==> src/rtl/dec_check_fsm_pkg.sv <==
// Shared RC4 key-search constants and the decrypted-message checker state encoding.
// State bits carry the registered outputs directly, so outputs never glitch.
package rc4_pkg;
  localparam int MSG_LEN_DEF = 32;
  localparam int ADDR_W_DEF  = 5;

  localparam logic [7:0] CHAR_LO_DEF = 8'h61;
  localparam logic [7:0] CHAR_HI_DEF = 8'h7A;
  localparam logic [7:0] CHAR_SP_DEF = 8'h20;

  // Field layout: [4]=fin_strobe, [3]=rd_en, [2]=fsm_on, [1:0]=state id
  localparam int ST_FIN = 4;
  localparam int ST_RD  = 3;
  localparam int ST_ON  = 2;

  typedef enum logic [4:0] {
    S_IDLE = 5'b00000,
    S_RD   = 5'b01100,
    S_WAIT = 5'b00101,
    S_CHK  = 5'b00110,
    S_DONE = 5'b10000
  } chk_state_e;
endpackage

==> src/rtl/dec_check_fsm_if.sv <==
// Control and decrypted-memory read bus of the message checker.
interface dec_check_fsm_if #(
  parameter int ADDR_W = 5
) ();
  logic              start;
  logic [7:0]        rd_data;
  logic [ADDR_W-1:0] addr;
  logic              rd_en;
  logic              msg_ok;
  logic [ADDR_W-1:0] fail_idx;
  logic              fsm_on;
  logic              fin_strobe;

  modport master (
    input  start, rd_data,
    output addr, rd_en, msg_ok, fail_idx, fsm_on, fin_strobe
  );

  modport slave (
    output start, rd_data,
    input  addr, rd_en, msg_ok, fail_idx, fsm_on, fin_strobe
  );
endinterface

==> src/rtl/dec_check_fsm_char_legal.sv <==
// Combinational plaintext classifier: a byte is legal if inside [LO,HI] or equal to SP.
module char_legal
  import rc4_pkg::*;
#(
  parameter logic [7:0] CHAR_LO = CHAR_LO_DEF,
  parameter logic [7:0] CHAR_HI = CHAR_HI_DEF,
  parameter logic [7:0] CHAR_SP = CHAR_SP_DEF
) (
  input  logic [7:0] i_byte,
  output logic       o_legal
);
  assign o_legal = ((i_byte >= CHAR_LO) && (i_byte <= CHAR_HI)) || (i_byte == CHAR_SP);
endmodule

==> src/rtl/dec_check_fsm.sv <==
// Walks the decrypted message in address order and stops at the first illegal byte.
// Reports pass/fail and the failing index to the key-search controller.
module dec_check_fsm
  import rc4_pkg::*;
#(
  parameter int         MSG_LEN = MSG_LEN_DEF,
  parameter int         ADDR_W  = ADDR_W_DEF,
  parameter logic [7:0] CHAR_LO = CHAR_LO_DEF,
  parameter logic [7:0] CHAR_HI = CHAR_HI_DEF,
  parameter logic [7:0] CHAR_SP = CHAR_SP_DEF
) (
  input  logic            clk,
  input  logic            rst_n,
  dec_check_fsm_if.master bus
);
  // One extra bit so MSG_LEN == 2**ADDR_W does not wrap before the last compare
  localparam logic [ADDR_W:0] K_LAST = (ADDR_W+1)'(MSG_LEN - 1);

  chk_state_e        r_state;
  logic [ADDR_W:0]   r_k;
  logic [7:0]        r_byte;
  logic              r_msg_ok;
  logic [ADDR_W-1:0] r_fail_idx;
  logic              w_legal;

  char_legal #(
    .CHAR_LO (CHAR_LO),
    .CHAR_HI (CHAR_HI),
    .CHAR_SP (CHAR_SP)
  ) u_legal (
    .i_byte  (r_byte),
    .o_legal (w_legal)
  );

  always_ff @(posedge clk or negedge rst_n) begin
    if (!rst_n) begin
      r_state    <= S_IDLE;
      r_k        <= '0;
      r_byte     <= '0;
      r_msg_ok   <= 1'b0;
      r_fail_idx <= '0;
    end else begin
      case (r_state)
        S_IDLE: if (bus.start) begin
          r_state    <= S_RD;
          r_k        <= '0;
          r_msg_ok   <= 1'b0;
          r_fail_idx <= '0;
        end
        S_RD:   r_state <= S_WAIT;
        S_WAIT: begin
          r_byte  <= bus.rd_data;
          r_state <= S_CHK;
        end
        S_CHK: begin
          if (!w_legal) begin
            r_state    <= S_DONE;
            r_msg_ok   <= 1'b0;
            r_fail_idx <= r_k[ADDR_W-1:0];
          end else if (r_k == K_LAST) begin
            r_state  <= S_DONE;
            r_msg_ok <= 1'b1;
          end else begin
            r_state <= S_RD;
            r_k     <= r_k + 1'b1;
          end
        end
        S_DONE:  r_state <= S_IDLE;
        default: r_state <= S_IDLE;
      endcase
    end
  end

  assign bus.addr       = r_k[ADDR_W-1:0];
  assign bus.rd_en      = r_state[ST_RD];
  assign bus.fsm_on     = r_state[ST_ON];
  assign bus.fin_strobe = r_state[ST_FIN];
  assign bus.msg_ok     = r_msg_ok;
  assign bus.fail_idx   = r_fail_idx;
endmodule
==> src/flat_wrapper.sv <==
// flat-port wrapper written by rule: the top's interface ports become plain ports
module dec_check_fsm_flat import rc4_pkg::*;
#(
  parameter int         MSG_LEN = MSG_LEN_DEF,
  parameter int         ADDR_W  = ADDR_W_DEF,
  parameter logic [7:0] CHAR_LO = CHAR_LO_DEF,
  parameter logic [7:0] CHAR_HI = CHAR_HI_DEF,
  parameter logic [7:0] CHAR_SP = CHAR_SP_DEF
)
  (clk, rst_n, bus_start, bus_rd_data, bus_addr, bus_rd_en, bus_msg_ok, bus_fail_idx, bus_fsm_on, bus_fin_strobe);
  dec_check_fsm_if #(.ADDR_W(ADDR_W)) bus_i ();
  input  logic clk;
  input  logic rst_n;
  input wire logic [$bits(bus_i.start)-1:0] bus_start;
  input wire logic [$bits(bus_i.rd_data)-1:0] bus_rd_data;
  output wire logic [$bits(bus_i.addr)-1:0] bus_addr;
  output wire logic [$bits(bus_i.rd_en)-1:0] bus_rd_en;
  output wire logic [$bits(bus_i.msg_ok)-1:0] bus_msg_ok;
  output wire logic [$bits(bus_i.fail_idx)-1:0] bus_fail_idx;
  output wire logic [$bits(bus_i.fsm_on)-1:0] bus_fsm_on;
  output wire logic [$bits(bus_i.fin_strobe)-1:0] bus_fin_strobe;
  assign bus_i.start = bus_start;
  assign bus_i.rd_data = bus_rd_data;
  assign bus_addr = bus_i.addr;
  assign bus_rd_en = bus_i.rd_en;
  assign bus_msg_ok = bus_i.msg_ok;
  assign bus_fail_idx = bus_i.fail_idx;
  assign bus_fsm_on = bus_i.fsm_on;
  assign bus_fin_strobe = bus_i.fin_strobe;
  dec_check_fsm #(.MSG_LEN(MSG_LEN), .ADDR_W(ADDR_W), .CHAR_LO(CHAR_LO), .CHAR_HI(CHAR_HI), .CHAR_SP(CHAR_SP)) u_core (.clk(clk), .rst_n(rst_n), .bus(bus_i));
endmodule
==> config.mk <==
export PLATFORM = asap7
export DESIGN_NAME = dec_check_fsm_flat
export DESIGN_NICKNAME = d
export VERILOG_FILES = /design/src/rtl/dec_check_fsm_pkg.sv /design/src/rtl/dec_check_fsm_if.sv /design/src/rtl/dec_check_fsm_char_legal.sv /design/src/rtl/dec_check_fsm.sv /design/src/flat_wrapper.sv
export SDC_FILE = /design/constraint.sdc
export NUM_CORES = 1
export LEC_CHECK = 0
export BUFFER_PORTS_ARGS = -buffer_cell BUFx2_ASAP7_75t_R
export CELL_PAD_IN_SITES_DETAIL_PLACEMENT = 1
export CELL_PAD_IN_SITES_GLOBAL_PLACEMENT = 1
export CORE_ASPECT_RATIO = 1.1
export CORE_MARGIN = 2
export CORE_UTILIZATION = 30
export CORNER = BC
export DETAILED_ROUTE_END_ITERATION = 8
export GPL_TIMING_DRIVEN = 0
export MAX_ROUTING_LAYER = M5
export PLACE_DENSITY = 0.66
export SLEW_MARGIN = 30
export SYNTH_ARGS = -nofsm -noshare
export SYNTH_HDL_FRONTEND = slang
export SYNTH_SLANG_ARGS = --single-unit
export TNS_END_PERCENT = 5
==> constraint.sdc <==
# times in ps, capacitances in fF
create_clock -name clk -period 650 [get_ports clk]
set_clock_uncertainty 20 [all_clocks]
set_input_delay 130 -clock clk [delete_from_list [all_inputs] [get_ports clk]]
set_output_delay 130 -clock clk [all_outputs]
set_load 0.5 [all_outputs]
Word level (Yosys, flattened, before mapping)
Index checks and enable logic that the tools add are counted.

cells by class
  reduce and logical (&&, ||, !) cells = 7
  order comparisons = 2
  multiplexer cells = 15
  add/sub/neg operators = 1
  equal/unequal tests = 10

operators by type and width
  kind                                                                              number
  5-bit 2-to-1 mux                                                                  5
  5-bit case mux with 4 select lines                                                1
  6-bit 2-to-1 mux                                                                  3
  6-bit case mux with 2 select lines                                                1
  5-bit by 3-bit == test with 1-bit output, second input constant                   2
  5-bit case mux with 2 select lines                                                1
  8-bit by 6-bit == test with 1-bit output, second input constant                   1
  8-bit by 7-bit >= comparator with 1-bit output, second input constant             1
  8-bit by 7-bit less-or-equal comparator with 1-bit output, second input constant  1
  6-bit by 1-bit adder with 6-bit output, second input constant                     1
  6-bit by 5-bit == test with 1-bit output, second input constant                   1
  2-bit inequality test, second input constant                                      3
  3-bit AND reduction                                                               2
  5-bit by 4-bit == test with 1-bit output, second input constant                   1
  5-bit logical NOT                                                                 1
  4-bit AND reduction                                                               1
  1-bit 2-to-1 mux                                                                  3
  3-bit inequality test, second input constant                                      1
  2-bit by 1-bit inequality test with 1-bit output, second input constant           1
  1-bit case mux with 2 select lines                                                1
  2-bit nonzero test                                                                1
  1-bit logical AND                                                                 1
  1-bit logical OR                                                                  1

word-level totals
  logic and storage cells = 40
  output and inout bits = 14
  register bits = 25

Longest topological paths before layout
Gate-level depths: netlist of run 1.

  depth in word-level cells = 5
  mapped depth = 8
  gate-level depth less buffers = 7

By module
From an unflattened synthesis of run 1, not the netlist that was laid out.

second synthesis, totals
  cell total of the unflattened synthesis = 142
  area total of the unflattened synthesis = 19.727 µm²

by module, submodules not included
  module         cells each  times used  area an instance (µm²)
  dec_check_fsm  131         1           18.735
  char_legal     11          1           0.991

Least setup slack after synthesis of run 1
Ideal clock, no wire load.

  path type = input to register
  start point = in bus_start
  end point = reg u_core.r_k[3]
  setup time = 14.9 ps
  slack = 374.4 ps
  stages on the path = 6
  arrival = 240.6 ps
  cell sequence = AND3x1 > OAI21x1 > OR5x1 > AND2x4 > INVx4 > AO32x1

between the ends
  longest elaborated chain between the ends = 2

RTL lines
  item                             RTL line             text
  start: declaration               flat_wrapper.sv:14   input wire logic [$bits(bus_i.start)-1:0] bus_start;
  2-bit inequality test (no line)  -
  4-bit AND reduction (no line)    -
  end signal: assignment           dec_check_fsm.sv:65  r_k <= r_k + 1'b1;
  end: declaration                 dec_check_fsm.sv:20  logic [ADDR_W:0] r_k;

Every way passes these cells.
A chain may end at the register's enable or synchronous reset.

Worst setup path after layout of run 1
  start point = reg u_core.r_k[1]
  end point = out bus_addr[1]

RTL lines
  item              RTL line            text
  end: declaration  flat_wrapper.sv:16  output wire logic [$bits(bus_i.addr)-1:0] bus_addr;

No word-level cell between the ends.

==> results of run 1 <==
==> cells by family after synthesis <==
group,count (synthesis),share of synthesized area [%]
AO/OA/AOI/OAI,27,16.7
buffers and inverters,31,9.44
AND/OR/NAND/NOR,42,22.0
other,1,0.238
flip-flops,25,51.5
==> flip-flops by register name, indices dropped and copies added, names as in the netlist <==
signal / count
u_core.bus.fail_idx: 5
u_core.bus.msg_ok: 1
u_core.r_byte: 8
u_core.r_k: 6
u_core.r_state: 5
==> layer usage <==
layer | routed length (microns) | share of wire, % | global-route usage [%]
M7 | 0 | 0 | -
M6 | 0 | 0 | -
M5 | 8 | 2.2 | 0.729
M4 | 30 | 8.3 | 1.71
M3 | 191 | 53 | 7.16
M2 | 131 | 36 | 6.05
==> path summary, 6_finish.rpt <==
check / from / cells after the start / slack (ps) / endpoint
max: u_core.r_k[1] / 3 / 354 / bus_addr[1]
min: u_core.bus.fail_idx[4] / 1 / 19 / u_core.bus.fail_idx[4]
max reg2reg: u_core.r_byte[3] / 7 / 408 / u_core.bus.fail_idx[1]
min reg2reg: u_core.bus.fail_idx[4] / 1 / 19 / u_core.bus.fail_idx[4]
max in group asynchronous: rst_n / 1 / 510 / u_core.r_k[3]
min in group asynchronous: rst_n / 1 / 77 / u_core.bus.fail_idx[4]
==> cell type report <==
class,instances,area share (%)
sequential,25,40.6
multi-input combinational,69,30.6
timing repair buffer,24,7.50
tap,58,7.25
tie,25,4.69
inverter,22,4.31
buffer,9,3.13
clock buffer,4,1.94
==> cells in the mapped netlist (2+ instances only) <==
cell,number,area share [%]
AND2x2,3,1.4
AND3x1,7,3.3
AND4x1,2,1.1
AND5x1,2,1.3
AO21x1,4,1.9
AOI21x1,4,2.5
BUFx2,8,3.2
DFFASRHQNx1,25,52
INVx1,21,5.0
NAND2x1,7,3.3
NOR2x1,6,2.9
OA21x2,10,5.6
OAI22x1,5,4.0
OR2x2,3,1.4
OR3x1,5,2.4
OR5x1,2,1.3
==> worst max-delay path, stage by stage, from the launching register on <==
cell	delay, ps
DFFASRHQNx1	62
INVx1	19
BUFx2	17
BUFx2	12
==> where the power goes <==
group,switching [mW],internal (mW),total [mW]
combinational,0.0334,0.0316,0.0650
clock,0.0176,0.0168,0.0344
sequential,0.0113,0.0590,0.0704
==> stage by stage <==
step / instances / cell area [sq um] / power (mW)
global placement: 232 / 22.9 / 0.136
finish: 236 / 23.3 / 0.170
global route: 236 / 23.3 / 0.177
floorplan: 150 / 19.4 / 0.126
CTS: 236 / 23.3 / 0.172
detailed placement: 232 / 22.9 / 0.138
==> metrics.cfg, run 1 <==
[worst_setup_path]
path_max_fanout=6
worstPathArrival_ps=146
worstSetupPathType=flip-flop to primary output
critPathLaunchType=flip-flop
worstPathRequired_ps=500
endpoint_kind=primary output

[floorplan]
die_w_microns=11.5
start_util_pct=31.7
die_h_microns=12.2
io_pins=25
dieArea_sq_um=140
row_count=29
core-area_sq_um=57.9

[synth]
synth_cells=126
ys_seq_elements=25
ys.flop_type=DFFASRHQNx1
ys_warn_count=1
synthArstFlopShare_pct=100
netlist_area_sq_um=18.4
ys_seq_area_share_pct=51.5
yosysUniqueCellTypes=28
syn_area_per_cell_sq_um=0.146

[clocking]
cts_tree=built
cts_resized=0
cts.reportedPaths.clkPinSlew_ps=32
worstSkewPairLatency_ps=37
clk_path_buf_depth=2
htreeDepth=1
cts_setup_buffers=0
ctsHoldBuffers=0
numCtsBuffers=3
cts_sinks=25
cts-root-buf=BUFx2

[sta]
min_period_ps=296
max_freq_mhz=3380
fin_ws_ps=354
timing.setup.tns_ps=0
hold_violations=0
hold_slack_ps=18.8
relSlewSlack_pct=74.3
max_slew.worst_pin.slew_ps=82.3
drv_slew=0
setup_viol=0
rsz0062_at_grt=no
finalCritPeriodShare_pct=45.5

[finish]
diodes=0
most-common-layout-cells=35 x BUFx2, 25 x DFFASRHQNx1, 25 x TIEHIx1, 21 x INVx1, 10 x OA21x2
layout_commonest_cell=BUFx2
nFillCells=384
area_growth_pct=26.9
nNetsFinal=190
seqCellArea_sq_um=9.48
drive_gt1_share_pct=31.5
multi_input_area_sq_um=7.13
final_util_pct=40.3

[detailed_routing]
drt_iter0_drc=27
finalWirelength_microns=362
routedWlPerCell_microns=1.53
first_pass_iters=4
dr_total_vias=1224
viasPerCell=5.19
drc_errors=0
ant_nets=0

[placement]
dp_hpwl_microns=298
place_ws_ps=354
place_congestion=0.586
io_buffers=24

[power_and_ir_drop]
power.leakage_nw=10.7
power_per_cell_area_nw_per_um2=7280
ir_worst_vdd_uv=1140

[global_routing]
grt_pass1_wl_microns=599
grt_pass1_vias=1294
grt_max_degree=26
grt_use_total_pct=4.22
grt_remaining_overflow=0

[flow_run]
maxCapViolations=0

[outcome]
status=finished, final reports clean

[min_path]
min_path_type=flip-flop to flip-flop

Power figures use the tool's default switching activity.
==> inputs of run 2 (changes only) <==
--- a/config.mk
+++ b/config.mk
@@ -15,7 +15,7 @@
 export DETAILED_ROUTE_END_ITERATION = 8
 export GPL_TIMING_DRIVEN = 0
 export MAX_ROUTING_LAYER = M5
-export PLACE_DENSITY = 0.66
+export PLACE_DENSITY = 0.68
 export SLEW_MARGIN = 30
 export SYNTH_ARGS = -nofsm -noshare
 export SYNTH_HDL_FRONTEND = slang
==> constraint.sdc (replaced) <==
# times in ps, capacitances in fF
create_clock -name clk -period 265 [get_ports clk]
set_clock_uncertainty 20 [all_clocks]
set_input_delay 53 -clock clk [delete_from_list [all_inputs] [get_ports clk]]
set_output_delay 53 -clock clk [all_outputs]
set_load 0.5 [all_outputs]
==> metrics.cfg, run 2 (synthesis gave the netlist of run 1 again) <==
[detailed_routing]
drc_errors=0  ; unchanged
routedWlPerCell_microns=1.58  ; was 1.53 microns
dr_total_vias=1237  ; was 1224
finalWirelength_microns=374  ; was 362 microns
drt_iter0_drc=40  ; was 27
ant_nets=0  ; unchanged
wl_m4_microns=41  ; was 30 microns
wl_m3_microns=179  ; was 191 microns
first_pass_iters=2  ; was 4
routedLengthm2_microns=144  ; was 131 microns
viasPerCell=5.24  ; was 5.19

[global_routing]
grt_remaining_overflow=0  ; unchanged
grt_pass1_wl_microns=611  ; was 599 microns
grt_pass1_vias=1260  ; was 1294
grt_max_degree=26  ; unchanged
grt_use_total_pct=4.33  ; was 4.22%

[sta]
rsz0062_at_grt=no  ; unchanged
drv_slew=0  ; unchanged
setup_viol=0  ; unchanged
hold_violations=0  ; unchanged
max_freq_mhz=4190
timing.setup.tns_ps=0  ; unchanged
min_period_ps=239
relSlewSlack_pct=74.5  ; was 74.3%
max_slew.worst_pin.slew_ps=81.6  ; was 82.3 ps
finalCritPeriodShare_pct=90.1
fin_ws_ps=26.1  ; was 354 ps

[clocking]
numCtsBuffers=3  ; unchanged
cts-root-buf=BUFx2  ; unchanged
cts_resized=0  ; unchanged
ctsHoldBuffers=0  ; unchanged
htreeDepth=1  ; unchanged
cts.reportedPaths.clkPinSlew_ps=35  ; was 32 ps
cts_setup_buffers=0  ; unchanged
clk_path_buf_depth=2  ; unchanged
cts_sinks=25  ; unchanged
worstSkewPairLatency_ps=39  ; was 37 ps
cts_tree=built  ; unchanged

[outcome]
status=finished, final reports clean  ; unchanged

[finish]
area_growth_pct=26.1  ; was 26.9%
seqCellArea_sq_um=9.48  ; unchanged
layout_commonest_cell=BUFx2  ; unchanged
final_util_pct=40.0  ; was 40.3%
final_area_sq_um=23.2  ; was 23.3 sq um
nNetsFinal=190  ; unchanged
diodes=0  ; unchanged
most-common-layout-cells=35 x BUFx2, 25 x DFFASRHQNx1, 25 x TIEHIx1, 21 x INVx1, 10 x OA21x2  ; unchanged
drive_gt1_share_pct=31.5  ; unchanged
nFillCells=379  ; was 384
largest_reg_flops=8  ; unchanged
regMostFlops=u_core.r_byte  ; unchanged
multi_input_area_sq_um=7.13  ; unchanged
reg_top3=u_core.r_byte (8), u_core.r_k (6)  ; unchanged

[worst_setup_path]
worstPathArrival_ps=244  ; was 146 ps
path_max_fanout=8  ; was 6
worstPathRequired_ps=270  ; was 500 ps
critPathLaunchType=flip-flop  ; unchanged
worstSetupPathType=flip-flop to flip-flop  ; was flip-flop to primary output
endpoint_kind=flip-flop  ; was primary output

[power_and_ir_drop]
clockPowerShare_pct=16.4  ; was 20.2%
ir_worst_vdd_uv=2910  ; was 1140 uV
power.leakage_nw=10.5  ; was 10.7 nW
p_sw_mw=0.158  ; was 0.0623 mW
seq_power_share_pct=43.5  ; was 41.5%
power_per_cell_area_nw_per_um2=17200  ; was 7280 nW/um^2
switching_share_pct=39.6  ; was 36.7%
internal_power_mw=0.241  ; was 0.107 mW
combPwrFrac_pct=40.1  ; was 38.3%

[floorplan]
die_h_microns=12.2  ; unchanged
row_count=29  ; unchanged
core-area_sq_um=57.9  ; unchanged
die_w_microns=11.5  ; unchanged
io_pins=25  ; unchanged
start_util_pct=31.7  ; unchanged
dieArea_sq_um=140  ; unchanged

[min_path]
min_path_type=input port to async pin  ; was flip-flop to flip-flop

[placement]
dp_hpwl_microns=300  ; was 298 microns
io_buffers=24  ; unchanged
place_area_sq_um=22.9  ; unchanged
place_congestion=0.606  ; was 0.586
place_ws_ps=30.6  ; was 354 ps

[flow_run]
maxCapViolations=0  ; unchanged

## run 2: power groups by stage
| stage | clock network (mW) | logic (mW) | registers [mW] |
|---|---|---|---|
| floorplan | 0 | 0.137 | 0.173 |
| global placement | 0 | 0.158 | 0.176 |
| detailed placement | 0 | 0.161 | 0.177 |
| CTS | 0.0665 | 0.161 | 0.174 |
| global route | 0.0704 | 0.168 | 0.176 |
| finish | 0.0653 | 0.160 | 0.173 |
## run 2: area by class of cell
class / instances / area share, %
plain buffers: 9 / 3.14
clock buffers: 3 / 0.943
clock inverters: 1 / 0.377
inverters: 22 / 4.34
multi-input cells: 69 / 30.8
flip-flops and latches: 25 / 40.9
well taps: 58 / 7.30
tie cells: 25 / 4.72
repair buffers: 24 / 7.55
## run 2: metal layers
metal  vias to the layer above  share of wire, %  GRT usage (%)
M7                           -                 0              -
M6                           0                 0              -
M5                           0               2.1          0.933
M4                           9                11           2.27
M3                          44                48           6.57
M2                         690                39           6.47
M1                         494                 -              -
## run 2: metrics by stage
step	total power [mW]	cells	hold WS, ps
finish	0.398	236	1.60
global route	0.414	236	1.00
CTS	0.402	236	2.63
detailed placement	0.338	232	18.9
global placement	0.334	232	18.8
floorplan	0.310	150	16.1
## run 2: final timing paths
path | to | cells after the start | slack (ps) | start
worst max-delay path | u_core.bus.fail_idx[0] | 7 | 26 | u_core.r_byte[3]
max in group asynchronous | u_core.r_byte[1] | 1 | 203 | rst_n
worst max register to register | u_core.bus.fail_idx[0] | 7 | 26 | u_core.r_byte[3]
worst min register to register | u_core.bus.fail_idx[1] | 1 | 19 | u_core.bus.fail_idx[1]
worst min-delay path | u_core.bus.fail_idx[0] | 1 | 2 | rst_n
min in group clk | u_core.r_byte[5] | 2 | 3 | bus_rd_data[5]
## run 2: critical path, cell delays in order (launching register included)
cell and delay [ps]:
DFFASRHQNx1 54, AND3x1 25, AND4x1 23, OR3x1 15, NOR3x1 28, OR2x2 25
BUFx2 22, OAI22x1 12
